==> src/rtl/conversion_controller.sv <==
// Dual-slope ADC conversion sequencer: auto-zero, integrate, de-integrate with break-before-make gaps.
// Define VM_AUTOZERO_EN to build the auto-zero phase; without it a conversion starts with integrate.
module conversion_controller #(
    parameter int SYNC_STAGES = 2
) (
    input  logic        clk_i,
    input  logic        rst_ni,
    input  logic        start_i,
    input  logic        abort_i,
    input  logic [15:0] az_limit_i,
    input  logic [15:0] int_limit_i,
    input  logic [15:0] deint_limit_i,
    input  logic        cmp_i,
    output logic        cnt_en_o,
    output logic        cnt_clear_o,
    output logic [15:0] cnt_limit_o,
    input  logic        cnt_busy_i,
    input  logic        cnt_done_i,
    input  logic [15:0] cnt_count_i,
    output logic        sw_az_o,
    output logic        sw_vin_o,
    output logic        sw_vref_o,
    output logic        busy_o,
    output logic [15:0] result_o,
    output logic        overrange_o,
    output logic        result_valid_o,
    input  logic        result_ready_i
);

    // state    | meaning
    // IDLE     | waiting for start_i, switches open
    // GAP      | one-cycle break-before-make, counter cleared, phase holds the target
    // AZ       | auto-zero switch closed, counting az_limit_i
    // INT      | input switch closed, counting int_limit_i
    // DEINT    | reference switch closed until zero crossing or deint_limit_i timeout
    // RESULT   | result_o/overrange_o presented until result_ready_i
    typedef enum logic [2:0] {
        S_IDLE, S_GAP, S_AZ, S_INT, S_DEINT, S_RESULT
    } state_t;

`ifdef VM_AUTOZERO_EN
    localparam state_t FIRST_PHASE = S_AZ;
`else
    localparam state_t FIRST_PHASE = S_INT;
    logic unused_az;
    assign unused_az = ^az_limit_i;
`endif

    state_t state, state_d, phase, phase_d, limit_sel;
    logic [SYNC_STAGES-1:0] cmp_sync;
    logic        cmp_s;
    logic        zero_x;
    logic [15:0] result_d;
    logic [15:0] limit_d;
    logic        ovr_d;

    assign cmp_s  = cmp_sync[SYNC_STAGES-1];
    assign zero_x = (state == S_DEINT) && cnt_busy_i && !cmp_s;

    always_comb begin
        state_d  = state;
        phase_d  = phase;
        result_d = result_o;
        ovr_d    = overrange_o;
        if (abort_i && state != S_IDLE) begin
            state_d = S_IDLE;
        end else begin
            case (state)
                S_IDLE: begin
                    if (start_i && !result_valid_o) begin
                        state_d = S_GAP;
                        phase_d = FIRST_PHASE;
                    end
                end
                S_GAP: state_d = phase;
`ifdef VM_AUTOZERO_EN
                S_AZ: begin
                    if (cnt_done_i) begin
                        state_d = S_GAP;
                        phase_d = S_INT;
                    end
                end
`endif
                S_INT: begin
                    if (cnt_done_i) begin
                        if (cmp_s) begin
                            state_d = S_GAP;
                            phase_d = S_DEINT;
                        end else begin
                            // integrator already below zero: nothing to de-integrate
                            state_d  = S_RESULT;
                            result_d = '0;
                            ovr_d    = 1'b0;
                        end
                    end
                end
                S_DEINT: begin
                    if (zero_x) begin
                        state_d  = S_RESULT;
                        result_d = cnt_count_i;
                        ovr_d    = 1'b0;
                    end else if (cnt_done_i) begin
                        state_d  = S_RESULT;
                        result_d = deint_limit_i;
                        ovr_d    = 1'b1;
                    end
                end
                S_RESULT: begin
                    if (result_valid_o && result_ready_i) state_d = S_IDLE;
                end
                default: state_d = S_IDLE;
            endcase
        end
    end

    // limit is loaded during GAP so the counter sees it from the first phase cycle
    always_comb begin
        limit_d   = cnt_limit_o;
        limit_sel = (state_d == S_GAP) ? phase_d : state_d;
        case (limit_sel)
`ifdef VM_AUTOZERO_EN
            S_AZ:    limit_d = az_limit_i;
`endif
            S_INT:   limit_d = int_limit_i;
            S_DEINT: limit_d = deint_limit_i;
            default: limit_d = cnt_limit_o;
        endcase
    end

    always_ff @(posedge clk_i or negedge rst_ni) begin
        if (!rst_ni) begin
            state          <= S_IDLE;
            phase          <= S_IDLE;
            cmp_sync       <= '0;
            cnt_en_o       <= 1'b0;
            cnt_clear_o    <= 1'b0;
            cnt_limit_o    <= '0;
            sw_vin_o       <= 1'b0;
            sw_vref_o      <= 1'b0;
            busy_o         <= 1'b0;
            result_o       <= '0;
            overrange_o    <= 1'b0;
            result_valid_o <= 1'b0;
        end else begin
            state          <= state_d;
            phase          <= phase_d;
            cmp_sync       <= {cmp_sync[SYNC_STAGES-2:0], cmp_i};
            cnt_en_o       <= (state_d == S_AZ) || (state_d == S_INT) || (state_d == S_DEINT);
            cnt_clear_o    <= (state_d == S_GAP);
            cnt_limit_o    <= limit_d;
            sw_vin_o       <= (state_d == S_INT);
            sw_vref_o      <= (state_d == S_DEINT);
            busy_o         <= (state_d != S_IDLE) && (state_d != S_RESULT);
            result_o       <= result_d;
            overrange_o    <= ovr_d;
            result_valid_o <= (state_d == S_RESULT);
        end
    end

`ifdef VM_AUTOZERO_EN
    always_ff @(posedge clk_i or negedge rst_ni) begin
        if (!rst_ni) sw_az_o <= 1'b0;
        else         sw_az_o <= (state_d == S_AZ);
    end
`else
    assign sw_az_o = 1'b0;
`endif

endmodule
==> config.mk <==
export PLATFORM = ihp-sg13g2
export DESIGN_NAME = conversion_controller
export DESIGN_NICKNAME = d
export VERILOG_FILES = /design/src/rtl/conversion_controller.sv
export SDC_FILE = /design/constraint.sdc
export NUM_CORES = 1
export LEC_CHECK = 0
export ABC_AREA = 0
export BUFFER_PORTS_ARGS = -buffer_cell sg13g2_buf_2
export CAP_MARGIN = 20
export CORE_MARGIN = 20
export CORE_UTILIZATION = 44
export CTS_CLUSTER_SIZE = 6
export DETAILED_ROUTE_END_ITERATION = 12
export GPL_ROUTABILITY_DRIVEN = 0
export GPL_TIMING_DRIVEN = 0
export PLACE_DENSITY = 0.78
export RECOVER_POWER = 50
export SLEW_MARGIN = 15
export SYNTH_ARGS = -nofsm -noshare
export SYNTH_HDL_FRONTEND = slang
export SYNTH_SLANG_ARGS = --single-unit
==> constraint.sdc <==
create_clock -name clk_i -period 1.1 [get_ports clk_i]
set_input_delay 0.055 -clock clk_i [delete_from_list [all_inputs] [get_ports clk_i]]
set_output_delay 0.055 -clock clk_i [all_outputs]
set_load 0.1 [all_outputs]
==> ihp-sg13g2_excerpts/config.mk <==
# Excerpt of ihp-sg13g2/config.mk
# A value set with ?= is a default, which the design's own settings replace.
export DONT_USE_CELLS += \
sg13g2_lgcp_1 \
sg13g2_sighold \
sg13g2_slgcp_1 \
sg13g2_dfrbp_2
export MIN_ROUTING_LAYER    ?= Metal2
export MAX_ROUTING_LAYER    ?= Metal5
==> ihp-sg13g2_excerpts/tech.lef <==
# Excerpt of ihp-sg13g2/lef/sg13g2_tech.lef
LAYER Metal1
  TYPE ROUTING ;
  DIRECTION HORIZONTAL ;
  PITCH 0.42 ;
  WIDTH 0.16 ;
END Metal1
LAYER Metal2
  TYPE ROUTING ;
  DIRECTION VERTICAL ;
  PITCH 0.48 ;
  WIDTH 0.20 ;
END Metal2
LAYER Metal3
  TYPE ROUTING ;
  DIRECTION HORIZONTAL ;
  PITCH 0.42 ;
  WIDTH 0.20 ;
END Metal3
LAYER Metal4
  TYPE ROUTING ;
  DIRECTION VERTICAL ;
  PITCH 0.48 ;
  WIDTH 0.20 ;
END Metal4
LAYER Metal5
  TYPE ROUTING ;
  DIRECTION HORIZONTAL ;
  PITCH 0.42 ;
  WIDTH 0.20 ;
END Metal5
# Excerpt of ihp-sg13g2/lef/sg13g2_stdcell.lef
SITE CoreSite
  CLASS CORE ;
  SIZE 0.48 BY 3.78 ;
END CoreSite
==> ihp-sg13g2_excerpts/setRC.tcl <==
# Excerpt of ihp-sg13g2/setRC.tcl
# Resistance in kohm and capacitance in pF, per um of wire. Final timing uses extracted values instead.
set_layer_rc -layer Metal2 -resistance 2.53519E-03 -capacitance 1.69121E-04
set_layer_rc -layer Metal3 -resistance 1.54329E-03 -capacitance 1.82832E-04
set_layer_rc -layer Metal4 -resistance 6.31424E-04 -capacitance 1.66454E-04
set_layer_rc -layer Metal5 -resistance 6.84051E-04 -capacitance 8.57431E-05
set_wire_rc -signal -resistance 2.07259E-03 -capacitance 1.73072E-04
set_wire_rc -clock -resistance 2.48603E-03 -capacitance 1.44812E-04
==> ihp-sg13g2_excerpts/cells.lib <==
/* Parts of the Liberty data used for synthesis and timing (excerpt, values as in the source). It
   holds, for a selection of cell families, the type with the most total area after synthesis (run
   1). It also covers part of the worst setup path after layout (run 1). Some of that path's arcs
   have their delay table, with only the index points near the path's slews and loads. Of an arc's
   conditions, only those that set its delay on the path are kept. Other cells, attributes and
   tables are omitted. */
/* ihp-sg13g2/lib/sg13g2_stdcell_typ_1p20V_25C.lib */
library (sg13g2_stdcell_typ_1p20V_25C) {
  delay_model : table_lookup;
  capacitive_load_unit (1,pf);
  leakage_power_unit : "1pW";
  time_unit : "1ns";
  voltage_unit : "1V";
  nom_temperature : 25;
  nom_voltage : 1.2;
  operating_conditions (sg13g2_stdcell_typ_1p20V_25C) {
    process : 1;
    temperature : 25;
    voltage : 1.2;
  }
  lu_table_template (TIMING_DELAY_7x7ds1) {
    variable_1 : input_net_transition;
    variable_2 : total_output_net_capacitance;
  }
  cell (sg13g2_a221oi_1) {
    area : 14.5152;
    cell_leakage_power : 157.856;
    pin (Y) {
      direction : "output";
      function : "!((A1*A2)+(B1*B2)+C1)";
      max_capacitance : 0.3;
    }
    pin (A1) {
      direction : "input";
      capacitance : 0.00296655;
    }
    pin (A2) {
      direction : "input";
      capacitance : 0.00300247;
    }
    pin (B1) {
      direction : "input";
      capacitance : 0.00292453;
    }
    pin (B2) {
      direction : "input";
      capacitance : 0.00302059;
    }
    pin (C1) {
      direction : "input";
      capacitance : 0.0028559;
    }
  }
  cell (sg13g2_a22oi_1) {
    area : 10.8486;
    pin (Y) {
      direction : "output";
      function : "!((A1*A2)+(B1*B2))";
      max_capacitance : 0.3;
      timing () {
        related_pin : "B2";
        timing_sense : negative_unate;
        timing_type : combinational;
        when : "(A1 * !A2)";
        cell_fall (TIMING_DELAY_7x7ds1) {
          index_1 ("0.0186, 0.0966, 0.174");
          index_2 ("0.001, 0.0234");
          values ( \
            "0.0346027, 0.128508", \
            "0.0598503, 0.170419", \
            "0.0741788, 0.206527" \
          );
        }
      }
    }
    pin (A1) {
      direction : "input";
      capacitance : 0.00310361;
    }
    pin (A2) {
      direction : "input";
      capacitance : 0.00309569;
    }
    pin (B1) {
      direction : "input";
      capacitance : 0.00303787;
    }
    pin (B2) {
      direction : "input";
      capacitance : 0.00301539;
    }
  }
  cell (sg13g2_and2_1) {
    area : 9.072;
    pin (X) {
      direction : "output";
      function : "(A*B)";
      max_capacitance : 0.3;
      timing () {
        related_pin : "B";
        timing_sense : positive_unate;
        timing_type : combinational;
        cell_rise (TIMING_DELAY_7x7ds1) {
          index_1 ("0.0966, 0.174");
          index_2 ("0.001, 0.0234");
          values ( \
            "0.101782, 0.171414", \
            "0.12286, 0.19369" \
          );
        }
      }
    }
    pin (A) {
      direction : "input";
      capacitance : 0.00254256;
    }
    pin (B) {
      direction : "input";
      capacitance : 0.00253612;
    }
  }
  cell (sg13g2_buf_8) {
    area : 23.5872;
    pin (X) {
      direction : "output";
      function : "A";
      max_capacitance : 2.4;
      timing () {
        related_pin : "A";
        timing_sense : positive_unate;
        timing_type : combinational;
        cell_rise (TIMING_DELAY_7x7ds1) {
          index_1 ("0.0186, 0.0966");
          index_2 ("0.001, 0.1872, 0.312");
          values ( \
            "0.0558704, 0.128711, 0.172578", \
            "0.0936785, 0.167695, 0.211413" \
          );
        }
      }
    }
    pin (A) {
      direction : "input";
      capacitance : 0.00856578;
    }
  }
  cell (sg13g2_dfrbpq_1) {
    area : 48.9888;
    cell_leakage_power : 510.516;
    pin (Q) {
      direction : "output";
      function : "IQ";
      max_capacitance : 0.3;
    }
    pin (CLK) {
      direction : "input";
      capacitance : 0.00276968;
    }
    pin (D) {
      direction : "input";
      capacitance : 0.00141962;
    }
    pin (RESET_B) {
      direction : "input";
      capacitance : 0.00508666;
    }
    ff (IQ,IQN) {
      clear : "RESET_B'";
      clocked_on : "CLK";
      next_state : "D";
    }
  }
  cell (sg13g2_dfrbpq_2) {
    area : 50.8032;
    pin (Q) {
      direction : "output";
      function : "IQ";
      max_capacitance : 0.6;
      timing () {
        related_pin : "CLK";
        timing_sense : non_unate;
        timing_type : rising_edge;
        cell_fall (TIMING_DELAY_7x7ds1) {
          index_1 ("0.0186, 0.0966");
          index_2 ("0.001, 0.0468");
          values ( \
            "0.166796, 0.229169", \
            "0.204373, 0.266674" \
          );
        }
      }
    }
    pin (CLK) {
      direction : "input";
      capacitance : 0.00277906;
    }
    pin (D) {
      direction : "input";
      capacitance : 0.00142328;
    }
    pin (RESET_B) {
      direction : "input";
      capacitance : 0.00513072;
    }
    ff (IQ,IQN) {
      clear : "RESET_B'";
      clocked_on : "CLK";
      next_state : "D";
    }
  }
  cell (sg13g2_inv_1) {
    area : 5.4432;
    cell_leakage_power : 63.0032;
    pin (Y) {
      direction : "output";
      function : "!(A)";
      max_capacitance : 0.3;
    }
    pin (A) {
      direction : "input";
      capacitance : 0.00286745;
    }
  }
  cell (sg13g2_nand3_1) {
    area : 9.072;
    cell_leakage_power : 87.1848;
    pin (Y) {
      direction : "output";
      function : "!(A*B*C)";
      max_capacitance : 0.3;
    }
    pin (A) {
      direction : "input";
      capacitance : 0.00287977;
    }
    pin (B) {
      direction : "input";
      capacitance : 0.00300949;
    }
    pin (C) {
      direction : "input";
      capacitance : 0.00297917;
    }
  }
  cell (sg13g2_nor3_2) {
    area : 16.3296;
    pin (Y) {
      direction : "output";
      function : "!(A+B+C)";
      max_capacitance : 0.6;
      timing () {
        related_pin : "C";
        timing_sense : negative_unate;
        timing_type : combinational;
        cell_rise (TIMING_DELAY_7x7ds1) {
          index_1 ("0.0186, 0.0966");
          index_2 ("0.001, 0.0468");
          values ( \
            "0.0462979, 0.253526", \
            "0.0695274, 0.282839" \
          );
        }
      }
    }
    pin (A) {
      direction : "input";
      capacitance : 0.00575969;
    }
    pin (B) {
      direction : "input";
      capacitance : 0.0057518;
    }
    pin (C) {
      direction : "input";
      capacitance : 0.00557185;
    }
  }
}
# Word-level counts from Yosys, hierarchy flattened

Index checks and enable logic that the tools add are counted.

Register bits: 47
Bits of input ports: 72
Output and inout bits: 40

Eq/ne operators: 15
Mux-type cells: 25
Bitwise operators: 1
Reductions and logical operators: 16

Operator list:

| operator                                      | count |
|---|---|
| 2-to-1 mux 16 bit                             | 4 |
| one-hot mux 16 bit (2 select lines)           | 2 |
| 2-to-1 mux 3 bit                              | 12 |
| == test 3 bit, second input constant          | 5 |
| one-hot mux 3 bit (5 select lines)            | 1 |
| == test 3 x 2 -> 1 bit, second input constant | 4 |
| == test 3 x 1 -> 1 bit, second input constant | 2 |
| logical AND 1 bit                             | 6 |
| inequality test 3 bit, second input constant  | 2 |
| one-hot mux 3 bit (2 select lines)            | 1 |
| nonzero test 3 bit                            | 2 |
| AND reduction 5 bit                           | 1 |
| 2-to-1 mux 1 bit                              | 4 |
| inequality test 2 bit, second input constant  | 2 |
| nonzero test 2 bit                            | 2 |
| logical NOT 3 bit                             | 1 |
| logical NOT 1 bit                             | 2 |
| logical OR 1 bit                              | 2 |
| one-hot mux 1 bit (2 select lines)            | 1 |
| NOT 1 bit                                     | 1 |

# Depth between registers and ports, before layout

Gate-level depths: netlist (run 1).

Depth in word-level cells: 10
Depth in mapped cells: 9
Depth with buffers taken out: 6

# Least setup slack after synthesis (run 1)

OpenSTA, ideal clock, no wires.

Path type: register to register
Start: reg result_valid_o
End: reg cnt_limit_o[10]
Library setup time: 0.132 ns
Data arrival time: 1.328 ns
Path slack: -0.360 ns
Cell stages (with the launch flop): 8
Buffers on the path: 1
Path through: dfrbpq_1 -> nand2_1 -> o21ai_1 -> a21o_1 -> nand2b_1 -> buf_1 -> nor3_1 -> a221oi_1

Cells in the longest elaborated chain, start to end: 9
Elaborated cells on any way between the ends: 16

RTL lines:

| what                                                                      | line | RTL |
|---|---|---|
| from (decl)                                                               | 26   | `output logic result_valid_o,` |
| from (signal assigned)                                                    | 156  | `result_valid_o <= (state_d == S_RESULT);` |
| logical NOT 1 bit                                                         | 70   | `if (start_i && !result_valid_o) begin` |
| logical AND 1 bit                                                         | 70   |  |
| 2-to-1 mux 3 bit                                                          | 70   |  |
| one-hot mux 3 bit (5 select lines)                                        | 68   | `case (state)` |
| 2-to-1 mux 3 bit                                                          | 65   | `if (abort_i && state != S_IDLE) begin` |
| == test 3 x 1 -> 1 bit                                                    | 119  | `limit_sel = (state_d == S_GAP) ? phase_d : state_d;` |
| 2-to-1 mux 3 bit *                                                        | 119  |  |
| == test 3 bit or == test 3 x 2 -> 1 bit (tied branches)                   | 120  | `case (limit_sel)` |
| one-hot mux 16 bit (2 select lines) or nonzero test 2 bit (tied branches) | n/a  |  |
| to (signal assigned)                                                      | 150  | `cnt_limit_o <= limit_d;` |
| to (decl)                                                                 | 16   | `output logic [15:0] cnt_limit_o,` |

Mark *: on every way between the ends. The rest lies on a longest branch, timed or not.
A chain may end at the register's enable or synchronous reset.

# Worst setup path in the final report (run 1)

Start: reg state[1]
End: reg cnt_limit_o[12]

Cells in the longest elaborated chain, start to end: 10
Elaborated cells on any way between the ends: 24

RTL lines:

| what                                                                      | line   | RTL |
|---|---|---|
| from (decl)                                                               | 49     | `state_t state, state_d, phase, phase_d, limit_sel;` |
| from (signal assigned)                                                    | 145    | `state <= state_d;` |
| == test 3 bit                                                             | 58, 68 |  |
| logical AND 1 bit (2 in series)                                           | 58     | `assign zero_x = (state == S_DEINT) && cnt_busy_i && !cmp_s;` |
| 2-to-1 mux 3 bit                                                          | 98     | `if (zero_x) begin` |
| one-hot mux 3 bit (5 select lines)                                        | 68     |  |
| 2-to-1 mux 3 bit                                                          | 65     |  |
| == test 3 x 1 -> 1 bit                                                    | 119    |  |
| 2-to-1 mux 3 bit *                                                        | 119    |  |
| == test 3 bit or == test 3 x 2 -> 1 bit (tied branches)                   | 120    |  |
| one-hot mux 16 bit (2 select lines) or nonzero test 2 bit (tied branches) | n/a    |  |

Marked as above.

# Use of the excerpt's cells after synthesis (run 1)

Instances and area:

| library cell     | count | total area (µm²) |
|---|---|---|
| dfrbpq_1         | 47    | 2302.5 |
| nand3_1          | 32    | 290.3 |
| a221oi_1         | 16    | 232.2 |
| inv_1            | 41    | 223.2 |
| buf_8            | 2     | 47.2 |
| and2_1           | 5     | 45.4 |
| nor3_2           | 2     | 32.7 |
| a22oi_1          | 2     | 21.7 |
| other types (19) | 119   | 1063.2 |
| total            | 266   | 4258.3 |

# Worst setup path after layout (run 1), arc by arc

Extracted parasitics: loads include the wires, and delays are computed at the effective capacitance, not at the whole load.

Path type: register to register
Clock arrival at the launching flip-flop: 0.2315 ns

Arc by arc:

| library cell | timing arc | edge in and out | wire delay to the input (ns) | input slew (ns) | fanout | load (pF) | cell delay (ns) | output arrival (ns) |
|---|---|---|---|---|---|---|---|---|
| dfrbpq_2     | CLK -> Q   | rise -> fall    | 0.0000                       | 0.0519          | 2      | 0.0137    | 0.2001          | 0.4316 |
| buf_8        | A -> X     | fall -> fall    | 0.0001                       | 0.0341          | 3      | 0.0304    | 0.0806          | 0.5124 |
| buf_16       | A -> X     | fall -> fall    | 0.0007                       | 0.0267          | 8      | 0.0380    | 0.0734          | 0.5865 |
| buf_1        | A -> X     | fall -> fall    | 0.0002                       | 0.0230          | 1      | 0.0104    | 0.0778          | 0.6645 |
| nor3_2       | C -> Y     | fall -> rise    | 0.0002                       | 0.0410          | 2      | 0.0125    | 0.1056          | 0.7702 |
| and2_1       | B -> X     | rise -> rise    | 0.0002                       | 0.1121          | 1      | 0.0156    | 0.1512          | 0.9217 |
| buf_8        | A -> X     | rise -> rise    | 0.0004                       | 0.0748          | 5      | 0.0311    | 0.0948          | 1.0169 |
| a21o_1       | B1 -> X    | rise -> rise    | 0.0006                       | 0.0305          | 1      | 0.0059    | 0.0727          | 1.0902 |
| a22oi_1      | B2 -> Y    | rise -> fall    | 0.0000                       | 0.0404          | 1      | 0.0076    | 0.0706          | 1.1608 |
| buf_4        | A -> X     | fall -> fall    | 0.0001                       | 0.0748          | 2      | 0.0141    | 0.0985          | 1.2595 |
| buf_8        | A -> X     | fall -> fall    | 0.0002                       | 0.0272          | 3      | 0.0337    | 0.0785          | 1.3381 |
| buf_16       | A -> X     | fall -> fall    | 0.0005                       | 0.0276          | 8      | 0.0388    | 0.0740          | 1.4126 |
| a221oi_1     | B1 -> Y    | fall -> rise    | 0.0005                       | 0.0232          | 1      | 0.0048    | 0.1310          | 1.5441 |

Data arrival time: 1.5441 ns
Data required time: 1.1852 ns
Path slack: -0.3589 ns

==> results of run 1 <==
-- cells by family (layout without fill, tap and decap cells) --
logic type             count (synthesis)  after routing
AND/OR/NAND/NOR                      120            120
buffers and inverters                 55            237
flip-flops                            47             47
AO/OA/AOI/OAI                         43             43
other                                  1              1
-- area by class of cell --
type                       count  area, um2
multi-input combinational    163       1680
fill                         426       2830
sequential                    47       2310
inverter                      41        225
timing repair buffer         168       1790
clock inverter                 1       5.44
buffer                        12        225
tie                            1       7.26
clock buffer                  15        174
-- worst max-delay path: stages (launching register included) --
cell             delay, ns
sg13g2_dfrbpq_2       0.20
sg13g2_buf_8          0.08
sg13g2_buf_16         0.07
sg13g2_buf_1          0.08
sg13g2_nor3_2         0.11
sg13g2_and2_1         0.15
sg13g2_buf_8          0.09
sg13g2_a21o_1         0.07
sg13g2_a22oi_1        0.07
sg13g2_buf_4          0.10
sg13g2_buf_8          0.08
sg13g2_buf_16         0.07
sg13g2_a221oi_1       0.13
-- per-layer routing --
metal / vias up / global-route usage [%] / part of all wire [%]
Metal1: 1289 / - / -
Metal2: 1223 / 22.6 / 53
Metal3: 124 / 12.0 / 40
Metal4: 0 / 0.290 / 7.1
Metal5: - / 0 / 0
-- path summary, 6_finish.rpt --
path / start / endpoint / slack, ns / cells past startpoint
max: state[1] / cnt_limit_o[12] / -0.36 / 12
min reg2reg: cmp_sync[0] / cmp_sync[1] / 0.19 / 0
min in group asynchronous: rst_ni / result_o[15] / 0.30 / 3
max in group asynchronous: rst_ni / cnt_limit_o[4] / 0.52 / 4
min: deint_limit_i[4] / result_o[4] / 0.02 / 3
max reg2reg: state[1] / cnt_limit_o[12] / -0.36 / 12
-- cell usage in the layout, fill, tap and decap left out, types with 3 or more instances in the layout --
cell type             Yosys  final
sg13g2_dlygate4sd3_1      0      7
sg13g2_inv_1             41     41
sg13g2_buf_16             0      7
sg13g2_nand2_1           36     22
sg13g2_nor3_2             2      7
sg13g2_a21o_1             8      8
sg13g2_buf_1              5     53
sg13g2_a221oi_1          16     16
sg13g2_o21ai_1           12     12
sg13g2_nand2b_1           4      4
sg13g2_and2_1             5      4
sg13g2_nor2b_2            1      5
sg13g2_nor2_2             1      4
sg13g2_dfrbpq_2           0      4
sg13g2_or2_1              3      3
sg13g2_nand2_2            0     14
sg13g2_a21oi_2            2      3
sg13g2_nor3_1            19     14
sg13g2_buf_4              3     13
sg13g2_nor2b_1            8      4
sg13g2_buf_8              2     10
sg13g2_nand3_1           32     32
sg13g2_dfrbpq_1          47     43
sg13g2_buf_2              4    105
sg13g2_nor2_1             6      3
-- cell usage after synthesis (2+ instances only) --
| cell | n |
|---|---|
| sg13g2_buf_1 | 5 |
| sg13g2_nand2b_1 | 4 |
| sg13g2_nor3_2 | 2 |
| sg13g2_buf_2 | 4 |
| sg13g2_a21o_1 | 8 |
| sg13g2_a21oi_1 | 3 |
| sg13g2_or2_1 | 3 |
| sg13g2_buf_8 | 2 |
| sg13g2_nor3_1 | 19 |
| sg13g2_nand2_1 | 36 |
| sg13g2_inv_1 | 41 |
| sg13g2_buf_4 | 3 |
| sg13g2_a22oi_1 | 2 |
| sg13g2_o21ai_1 | 12 |
| sg13g2_a21oi_2 | 2 |
| sg13g2_a221oi_1 | 16 |
| sg13g2_nand3_1 | 32 |
| sg13g2_dfrbpq_1 | 47 |
| sg13g2_nor2_1 | 6 |
| sg13g2_nor2b_1 | 8 |
| sg13g2_and2_1 | 5 |
-- through the flow --
stage,setup WS (ns),cells,instance area [um2]
floorplan,-0.145,266,4300
finish,-0.359,448,6420
detailed placement,-0.589,379,5290
global placement,-0.278,360,5150
CTS,-0.287,433,6170
global route,-0.440,448,6420
-- state kept, by name (all words and copies together) (netlist names), 2 cells and up --
signal and flops:
cnt_limit_o 16, phase 3, state 3, cmp_sync 2, result_o 16
-- power by group through the flow --
stage	Sequential [mW]	Combinational, mW	Clock (mW)
floorplan	5.43	1.23	0
global placement	3.46	4.02	0
detailed placement	3.48	4.15	0
CTS	3.46	4.93	0.777
global route	3.52	5.51	0.841
finish	3.47	5.27	0.770
-- timing repair --
action / 4_1_cts / 5_1_grt
setup buffers: 36 / 16
cloned: 0 / 0
resized for setup: 60 / 26
endpoints found under the hold margin: 3 / 4
pin swaps: 24 / 40
hold buffers: 3 / 4
endpoints found under the setup margin: 41 / 41
==> qor.log, run 1 <==
[routing] Final ANT Viol Nets 0
[routing] routed length on Metal3 5.01 mm
[sta] f_max 0.685 GHz
[sta] RSZ-0062 raised after global routing true
[routing] routed length on Metal2 6.65 mm
[routing] number of vias after detailed routing 2636
[worst_setup_path] endpoint class of the critical path register
[place] Buffers on Ports 94
[floorplanning] num tapcells 0
[power] Cell Pwr Density 1480 mW/mm2
[floorplanning] floorplan core area 0.00925 mm2
[synthesis] FF+latch count, synth 47
[floorplanning] Placement Rows 25
[routing] Routed wire per std cell 28.0 um
[floorplanning] starting utilization of the core area 46.0%
[worst_setup_path] worst setup path class reg2reg
[power] switching share of power 42.9%
[sta] final setup violation count 43
[synthesis] compound-cell area share of the yosys netlist 12.2%
[synthesis] fraction of the mapped netlist area in simple logic gates 24.5%
[cts] Longest Clk Path Bufs 2
[floorplanning] overall die area 0.0191 mm2
[sta] number of max-fanout violations in the final report 0
[sta] worst slew slack as a fraction of its limit 90.4%
[power] Internal Power 5.43 mW
[global_routing] vias in the first global route 2552
[routing] DRT iter0 DRCs 315
[synthesis] gate count of the mapped netlist 266
[sta] Fin Hold WS 0.0184 ns
[worst_setup_path] Critical Path RT 1.19 ns
[sta] slew at the pin with the worst max-slew slack 0.241 ns
[cts] clock slew at the register clock pins of the worst setup and hold paths 0.05 ns
[cts] clock root cell sg13g2_buf_4
[floorplanning] I/O pins 112
[power] share of power burned in the clock network 8.1%
[power] maximum vdd ir drop 20000 uV
[cts] H-Tree Depth 3
[routing] final routed DRC violation total 0
[cts] Clk Latency, worst-skew pair 0.23 ns
[sta] Final TNS setup -11.78 ns
[floorplanning] die outline height 138 um
[synthesis] Synth Warn # 1
[worst_hold_path] worst hold path type in2reg
[routing] DRT Wirelength 12.6 mm
[power] part of the total power dissipated in combinational logic 55.4%
[status] failing checks negative setup slack
[cts] TritonCTS Sinks 47
[power] relative contribution of sequential cells to total power 36.5%
[sta] Setup Skew 0.00767 ns
[global_routing] largest net degree at the start of global routing 9
[synthesis] area share of the largest cell type after synthesis 54.1%
[flow_run] max-cap violations 0
[synthesis] ranking of synthesized cells by area sg13g2_dfrbpq_1, sg13g2_nand3_1, sg13g2_nand2_1
[worst_setup_path] maximum fanout along the worst path 8
[global_routing] initial antenna violation count 0
[power] leakage 234 nW
[cts] clock tree from TritonCTS done
[global_routing] total track usage 8.39%
[worst_setup_path] signal arrival time at the worst endpoint 1.54 ns
[sta] Setup WS post-layout -0.359 ns
[global_routing] wire length of the first global-routing pass 17.6 mm
[sta] number of slew-limit violations in the final report 0
[place] DP Wirelength 8.76 mm
[global_routing] sum of overflow across all layers after global routing 0
[cts] cts bufs inserted 9
[synthesis] nets in the synthesized netlist 338
[power] net switching power figure 4.08 mW
[sta] final critical delay including setup and external delays 1.46 ns
[layout] core utilization of the finished layout 69.4%
[synthesis] mux share of post-synthesis cell area 0%
[routing] vias per std cell 5.88
[worst_setup_path] startpoint types register
[synthesis] share of the synthesized netlist area taken by xor and xnor gates 0%
[synthesis] mean post-synth cell area 16.0 um2
[layout] share of post-route cells with drive strength above 1 38.8%
[layout] Antenna diodes 0
[routing] Routed Metal4 length 890 um
[synthesis] main combinational cell family by area after synthesis simple AND/OR/NAND/NOR gates
[sta] share of the clock period used by the worst path 133%
[power] total design power 9.51 mW
[layout] synthesis-to-layout area growth 50.8%
[floorplanning] width of the die 138 um
[synthesis] most area-hungry cell type in the Yosys netlist sg13g2_dfrbpq_1
[sta] hold violation total from the final report 0
[routing] detailed-router iteration count before antenna repair 4
[synthesis] sequential-to-total area share from yosys stat 54.1%
[synthesis] flip-flop cell with the highest count after synthesis sg13g2_dfrbpq_1
[layout] final layout net count 515
[status] run status finished, violations left
[synthesis] post-synth design cell area 0.00426 mm2
[synthesis] number of unique standard cell types used by synthesis 27
(Power assumes the default switching activity.)
==> run 2: changes to the inputs <==
--- a/config.mk
+++ b/config.mk
@@ -6,15 +6,16 @@
 export NUM_CORES = 1
 export LEC_CHECK = 0
 export ABC_AREA = 0
-export BUFFER_PORTS_ARGS = -buffer_cell sg13g2_buf_2
 export CAP_MARGIN = 20
 export CORE_MARGIN = 20
-export CORE_UTILIZATION = 44
+export CORE_UTILIZATION = 55
+export CTS_CLUSTER_DIAMETER = 80
 export CTS_CLUSTER_SIZE = 6
 export DETAILED_ROUTE_END_ITERATION = 12
+export DONT_BUFFER_PORTS = 1
 export GPL_ROUTABILITY_DRIVEN = 0
 export GPL_TIMING_DRIVEN = 0
-export PLACE_DENSITY = 0.78
+export PLACE_DENSITY = 0.77
 export RECOVER_POWER = 50
 export SLEW_MARGIN = 15
 export SYNTH_ARGS = -nofsm -noshare
==> qor.log, run 2 (synthesis gave the netlist of run 1 again) <==
[layout] Fill cells 270 [was 426]
[power] maximum vdd ir drop 13500 uV [was 20000 uV]
[sta] worst slew slack as a fraction of its limit 74.4% [was 90.4%]
[layout] share of post-route cells with drive strength above 1 16.6% [was 38.8%]
[sta] Setup WS post-layout -0.407 ns [was -0.359 ns]
[worst_setup_path] worst setup path class reg2reg [unchanged]
[sta] final critical delay including setup and external delays 1.51 ns [was 1.46 ns]
[global_routing] sum of overflow across all layers after global routing 0 [unchanged]
[worst_setup_path] worst reg-to-reg path cell count 9 [was 12]
[floorplanning] die outline height 128 um [was 138 um]
[routing] routed length on Metal2 6.30 mm [was 6.65 mm]
[sta] Setup Skew 0.0109 ns [was 0.00767 ns]
[floorplanning] overall die area 0.0164 mm2 [was 0.0191 mm2]
[sta] RSZ-0062 raised after global routing true [unchanged]
[place] Buffers on Ports 0 [was 94]
[routing] final routed DRC violation total 0 [unchanged]
[sta] share of the clock period used by the worst path 137% [was 133%]
[worst_hold_path] number of cells on the worst hold path 3 [unchanged]
[routing] detailed-router iteration count before antenna repair 4 [unchanged]
[worst_setup_path] Critical Path RT 1.17 ns [was 1.19 ns]
[global_routing] vias in the first global route 2299 [was 2552]
[sta] final setup violation count 40 [was 43]
[place] DP Wirelength 7.53 mm [was 8.76 mm]
[layout] synthesis-to-layout area growth 35.4% [was 50.8%]
[worst_hold_path] worst hold path type in2reg [unchanged]
[routing] topmost layer with routed signal wires Metal4 [unchanged]
[floorplanning] Placement Rows 22 [was 25]
[status] failing checks max-fanout violations, negative setup slack [was negative setup slack]
[cts] clock root cell sg13g2_buf_4 [unchanged]
[cts] Longest Clk Path Bufs 2 [unchanged]
[global_routing] total track usage 9.47% [was 8.39%]
[cts] cts bufs inserted 9 [unchanged]
[sta] number of max-fanout violations in the final report 1 [was 0]
[routing] vias per std cell 6.46 [was 5.88]
[worst_setup_path] endpoint class of the critical path register [unchanged]
[sta] slew at the pin with the worst max-slew slack 0.642 ns [was 0.241 ns]
[flow_run] max-cap violations 0 [unchanged]
[worst_setup_path] startpoint types register [unchanged]
[floorplanning] floorplan core area 0.00726 mm2 [was 0.00925 mm2]
[status] run status finished, violations left [unchanged]
[sta] Fin Hold WS 0.0171 ns [was 0.0184 ns]
[layout] Antenna diodes 0 [unchanged]
[routing] DRT Wirelength 11.9 mm [was 12.6 mm]
[layout] final layout net count 430 [was 515]
[worst_setup_path] maximum fanout along the worst path 8 [unchanged]
[layout] leading registers by flop count cnt_limit_o (16), result_o (16) [unchanged]
[layout] commonest non-fill, non-tap cells in the layout sg13g2_dlygate4sd3_1, sg13g2_dfrbpq_1, sg13g2_inv_1 [was sg13g2_buf_2, sg13g2_buf_1, sg13g2_dfrbpq_1]
[routing] Final ANT Viol Nets 0 [unchanged]
[global_routing] wire length of the first global-routing pass 16.5 mm [was 17.6 mm]
[cts] H-Tree Depth 3 [unchanged]
[cts] clock slew at the register clock pins of the worst setup and hold paths 0.05 ns [about the same]
[sta] number of slew-limit violations in the final report 0 [unchanged]
[sta] f_max 0.664 GHz [was 0.685 GHz]
[routing] number of vias after detailed routing 2332 [was 2636]
[layout] commonest non-fill, non-tap cell in the layout sg13g2_dlygate4sd3_1 [was sg13g2_buf_2]
[worst_setup_path] signal arrival time at the worst endpoint 1.58 ns [was 1.54 ns]
[cts] TritonCTS Sinks 47 [unchanged]
[cts] clock tree from TritonCTS done [unchanged]
[global_routing] initial antenna violation count 0 [unchanged]
[cts] Clk Latency, worst-skew pair 0.24 ns [was 0.23 ns]
[routing] routed length on Metal3 5.01 mm [about the same]
[routing] Routed Metal4 length 582 um [was 890 um]
[routing] Routed wire per std cell 33.0 um [was 28.0 um]
[global_routing] largest net degree at the start of global routing 48 [was 9]
[power] leakage 148 nW [was 234 nW]
[worst_setup_path] reg-to-reg setup timing slack -0.41 ns [was -0.36 ns]
[floorplanning] width of the die 128 um [was 138 um]
[floorplanning] starting utilization of the core area 58.6% [was 46.0%]
[floorplanning] I/O pins 112 [unchanged]
[floorplanning] num tapcells 0 [unchanged]
[routing] DRT iter0 DRCs 188 [was 315]
[place] dpl ws -0.610 ns [was -0.589 ns]
[power] Cell Pwr Density 1520 mW/mm2 [was 1480 mW/mm2]
[sta] hold violation total from the final report 0 [unchanged]
run 2: per-stage QoR:
stage	cell area, um2	power, mW	TNS (ns)	instances	util [%]
after floorplan	4300	6.66	-1.87	266	-
after global placement	4300	7.03	-6.33	266	59.1
after detailed placement	4370	7.15	-16.04	276	60.1
after CTS	5620	8.38	-8.11	355	77.4
after global routing	5770	9.10	-11.96	361	79.4
final	5770	8.79	-9.15	361	79.4
run 2: cell type report:
cell class / count / area, um2 / share of cell area [%]
plain buffers: 13 / 178 / 3.08
flip-flops and latches: 47 / 2310 / 40.1
repair buffers: 82 / 1270 / 22.0
multi-input cells: 163 / 1620 / 28.0
clock inverters: 1 / 5.44 / 0.0944
tie cells: 1 / 7.26 / 0.126
inverters: 41 / 223 / 3.87
clock buffers: 13 / 160 / 2.77
run 2: critical path, cell delays in order, from the launching register on:
cell             delay, ns
sg13g2_dfrbpq_2       0.35
sg13g2_nand2_2        0.09
sg13g2_o21ai_1        0.13
sg13g2_a21o_1         0.17
sg13g2_nor2b_1        0.12
sg13g2_a22oi_1        0.07
sg13g2_buf_4          0.09
sg13g2_buf_8          0.08
sg13g2_buf_16         0.07
sg13g2_a221oi_1       0.18
run 2: repair_timing:
item	CTS	global route
setup endpoints to repair	41	41
pin swaps	21	9
hold endpoints to repair	79	47
setup buffers	18	4
resized for setup	33	17
hold buffers	48	2
cloned	0	0
run 2: worst paths after layout:
check                                     from              end
min in group asynchronous               rst_ni   cnt_limit_o[7]
worst max register to register  result_valid_o  cnt_limit_o[11]
worst min-delay path                   abort_i         phase[2]
worst min register to register     cmp_sync[0]      cmp_sync[1]
worst max-delay path            result_valid_o  cnt_limit_o[11]
max in group asynchronous               rst_ni   result_valid_o
run 2: routing by layer:
metal	vias up	global-route usage (%)
Metal5	-	0
Metal3	110	13.9
Metal4	0	0.204
Metal1	1110	-
Metal2	1112	25.3
run 2: report_power, final:
group          switching, mW  internal, mW
clock network          0.415         0.345
registers               2.32          3.24
logic                   1.19          1.28
total                   3.92          4.87
==> run 3: changes to the inputs <==
==> constraint.sdc (replaced) <==
create_clock -name clk_i -period 1.33 [get_ports clk_i]
set_input_delay 0.0665 -clock clk_i [delete_from_list [all_inputs] [get_ports clk_i]]
set_output_delay 0.0665 -clock clk_i [all_outputs]
set_load 0.1 [all_outputs]
==> qor.log, run 3 (synthesis gave the netlist of run 1 again) <==
[sta] share of the clock period used by the worst path 112% [was 137%]
[global_routing] vias in the first global route 2281 [was 2299]
[layout] core utilization of the finished layout 83.7% [was 79.4%]
[sta] Fin Hold WS 0.0355 ns [was 0.0171 ns]
[floorplanning] num tapcells 0 [unchanged]
[worst_setup_path] endpoint class of the critical path register [unchanged]
[global_routing] most used routing layer Metal2 [unchanged]
[cts] clock slew at the register clock pins of the worst setup and hold paths 0.05 ns [about the same]
[floorplanning] Placement Rows 22 [unchanged]
[worst_setup_path] worst setup path class reg2reg [unchanged]
[global_routing] total track usage 9.47% [about the same]
[cts] cts bufs inserted 9 [unchanged]
[cts] Clk Latency, worst-skew pair 0.24 ns [about the same]
[routing] detailed-router iteration count before antenna repair 4 [unchanged]
[routing] Routed wire per std cell 32.2 um [was 33.0 um]
[worst_setup_path] reg-to-reg setup timing slack -0.16 ns [was -0.41 ns]
[sta] number of slew-limit violations in the final report 0 [unchanged]
[routing] routed length on Metal2 6.49 mm [was 6.30 mm]
[routing] Final ANT Viol Nets 0 [unchanged]
[routing] vias per std cell 6.39 [was 6.46]
[layout] Antenna diodes 0 [unchanged]
[layout] share of post-route cells with drive strength above 1 18.8% [was 16.6%]
[sta] hold violation total from the final report 0 [unchanged]
[sta] final critical delay including setup and external delays 1.49 ns [was 1.51 ns]
[layout] leading registers by flop count cnt_limit_o (16), result_o (16) [unchanged]
[power] leakage 137 nW [was 148 nW]
[worst_hold_path] worst hold path type in2reg [unchanged]
[sta] f_max 0.669 GHz [was 0.664 GHz]
[layout] synthesis-to-layout area growth 42.8% [was 35.4%]
[global_routing] GR Layer Usage Metal3 13.7% [was 13.9%]
[cts] Longest Clk Path Bufs 2 [unchanged]
[worst_setup_path] signal arrival time at the worst endpoint 1.59 ns [was 1.58 ns]
[layout] final layout net count 456 [was 430]
[global_routing] initial antenna violation count 0 [unchanged]
[sta] final setup violation count 28 [was 40]
[sta] Final TNS setup -2.18 ns [was -9.15 ns]
[power] maximum vdd ir drop 12300 uV [was 13500 uV]
[floorplanning] I/O pins 112 [unchanged]
[routing] number of vias after detailed routing 2484 [was 2332]
[cts] clock tree from TritonCTS done [unchanged]
[sta] slew at the pin with the worst max-slew slack 1.27 ns [was 0.642 ns]
[layout] finished layout cell area 0.00608 mm2 [was 0.00577 mm2]
[worst_setup_path] Critical path origin result_valid_o [unchanged]
[routing] DRT Wirelength 12.5 mm [was 11.9 mm]
[worst_setup_path] critical register-to-register path endpoint cnt_limit_o[5] [was cnt_limit_o[11]]
[floorplanning] overall die area 0.0164 mm2 [unchanged]
[power] total design power 7.44 mW [was 8.79 mW]
[power] Cell Pwr Density 1220 mW/mm2 [was 1520 mW/mm2]
[floorplanning] starting utilization of the core area 58.6% [unchanged]
[routing] DRT iter0 DRCs 238 [was 188]
[global_routing] Metal4 global-route usage 0.496% [was 0.204%]
[worst_setup_path] startpoint types register [unchanged]
[cts] H-Tree Depth 3 [unchanged]
[layout] commonest non-fill, non-tap cell in the layout sg13g2_buf_1 [was sg13g2_dlygate4sd3_1]
[worst_setup_path] maximum fanout along the worst path 8 [unchanged]
[sta] worst slew slack as a fraction of its limit 49.4% [was 74.4%]
[global_routing] wire length of the first global-routing pass 16.5 mm [about the same]
[routing] final routed DRC violation total 0 [unchanged]
[status] failing checks max-capacitance violations, max-fanout violations, negative setup slack [was max-fanout violations, negative setup slack]
[layout] commonest non-fill, non-tap cells in the layout sg13g2_buf_1, sg13g2_dlygate4sd3_1, sg13g2_dfrbpq_1 [was sg13g2_dlygate4sd3_1, sg13g2_dfrbpq_1, sg13g2_inv_1]
[sta] number of max-fanout violations in the final report 1 [unchanged]
[worst_setup_path] worst reg-to-reg path cell count 10 [was 9]
[flow_run] max-cap violations 1 [was 0]
[cts] clock root cell sg13g2_buf_4 [unchanged]
[global_routing] grt Metal2 use 25.2% [was 25.3%]
[sta] Setup WS post-layout -0.164 ns [was -0.407 ns]
[place] Buffers on Ports 0 [unchanged]
[floorplanning] die outline height 128 um [unchanged]
[worst_setup_path] Critical Path RT 1.43 ns [was 1.17 ns]
[place] DP Wirelength 7.50 mm [was 7.53 mm]
[place] post-placement cell area 0.00433 mm2 [was 0.00437 mm2]
[floorplanning] floorplan core area 0.00726 mm2 [unchanged]
[global_routing] largest net degree at the start of global routing 48 [unchanged]
[worst_setup_path] destination of the critical timing path cnt_limit_o[5] [was cnt_limit_o[11]]
[routing] Routed Metal4 length 900 um [was 582 um]
[status] run status finished, violations left [unchanged]
[cts] TritonCTS Sinks 47 [unchanged]
[routing] routed length on Metal3 5.10 mm [was 5.01 mm]
[sta] RSZ-0062 raised after global routing true [unchanged]
[sta] Setup Skew 0.00952 ns [was 0.0109 ns]
[global_routing] sum of overflow across all layers after global routing 0 [unchanged]
[worst_setup_path] Crit Reg-Reg Startpoint result_valid_o [unchanged]
[floorplanning] width of the die 128 um [unchanged]
run 3: cell types whose count changed in the layout (fill, tap and decap cells not counted):
cell and delta:
sg13g2_buf_8 +1, sg13g2_buf_2 -1, sg13g2_nand2_2 +3, sg13g2_buf_16 +1
sg13g2_and2_1 -1, sg13g2_nor3_2 +7, sg13g2_buf_1 +29, sg13g2_nor3_1 -7
sg13g2_nor2b_1 -3, sg13g2_nand2_1 -3, sg13g2_and2_2 +1, sg13g2_buf_4 -2
sg13g2_nor2b_2 +3
run 3: metrics by stage:
step	cells	setup WS (ns)
final	389	-0.164
after global routing	389	-0.250
after CTS	371	-0.0944
after detailed placement	276	-0.413
after global placement	266	-0.190
after floorplan	266	0.0419
run 3: repair_timing:
| item | CTS | global route |
|---|---|---|
| pin swaps | 22 | 39 |
| setup buffers | 32 | 25 |
| hold buffers | 49 | 1 |
| setup endpoints to repair | 32 | 40 |
| gates resized for setup | 34 | 38 |
| hold endpoints to repair | 80 | 47 |
run 3: worst min path at each step:
stage	start	to	slack [ns]	depth (start not counted)
finish	abort_i	phase[2]	0.04	3
global route	abort_i	phase[2]	0.05	3
CTS	rst_ni	overrange_o	-0.06	0
detailed placement	cmp_i	cmp_sync[0]	0.1	0
global placement	cmp_i	cmp_sync[0]	0.1	0
floorplan	cmp_i	cmp_sync[0]	0.1	0
run 3: final cells by class:
| cell class | instances | area (um2) |
|---|---|---|
| Tie cell | 1 | 7.26 |
| Multi-Input combinational cell | 163 | 1690 |
| Clock buffer | 15 | 174 |
| Timing Repair Buffer | 108 | 1460 |
| Clock inverter | 1 | 5.44 |
| Buffer | 13 | 212 |
| Inverter | 41 | 223 |
| Sequential cell | 47 | 2310 |
| Fill cell | 234 | 1180 |
run 3: worst max-delay path: stages, from the launching register on:
cell             delay [ns]
sg13g2_dfrbpq_2        0.34
sg13g2_nand2_2         0.11
sg13g2_o21ai_1         0.13
sg13g2_a21o_1          0.17
sg13g2_nor2b_2         0.12
sg13g2_a22oi_1         0.06
sg13g2_buf_4           0.10
sg13g2_buf_8           0.08
sg13g2_buf_16          0.07
sg13g2_buf_1           0.06
sg13g2_a221oi_1        0.12
run 3: per-layer routing:
layer,vias up,part of all wire [%]
Metal4,7,7.2
Metal2,1161,52
Metal5,-,0.36
Metal3,143,41
Metal1,1173,-
run 3: power by group:
group	internal (mW)	switching (mW)
combinational	1.13	1.06
clock	0.302	0.331
sequential	2.69	1.93
total	4.12	3.32
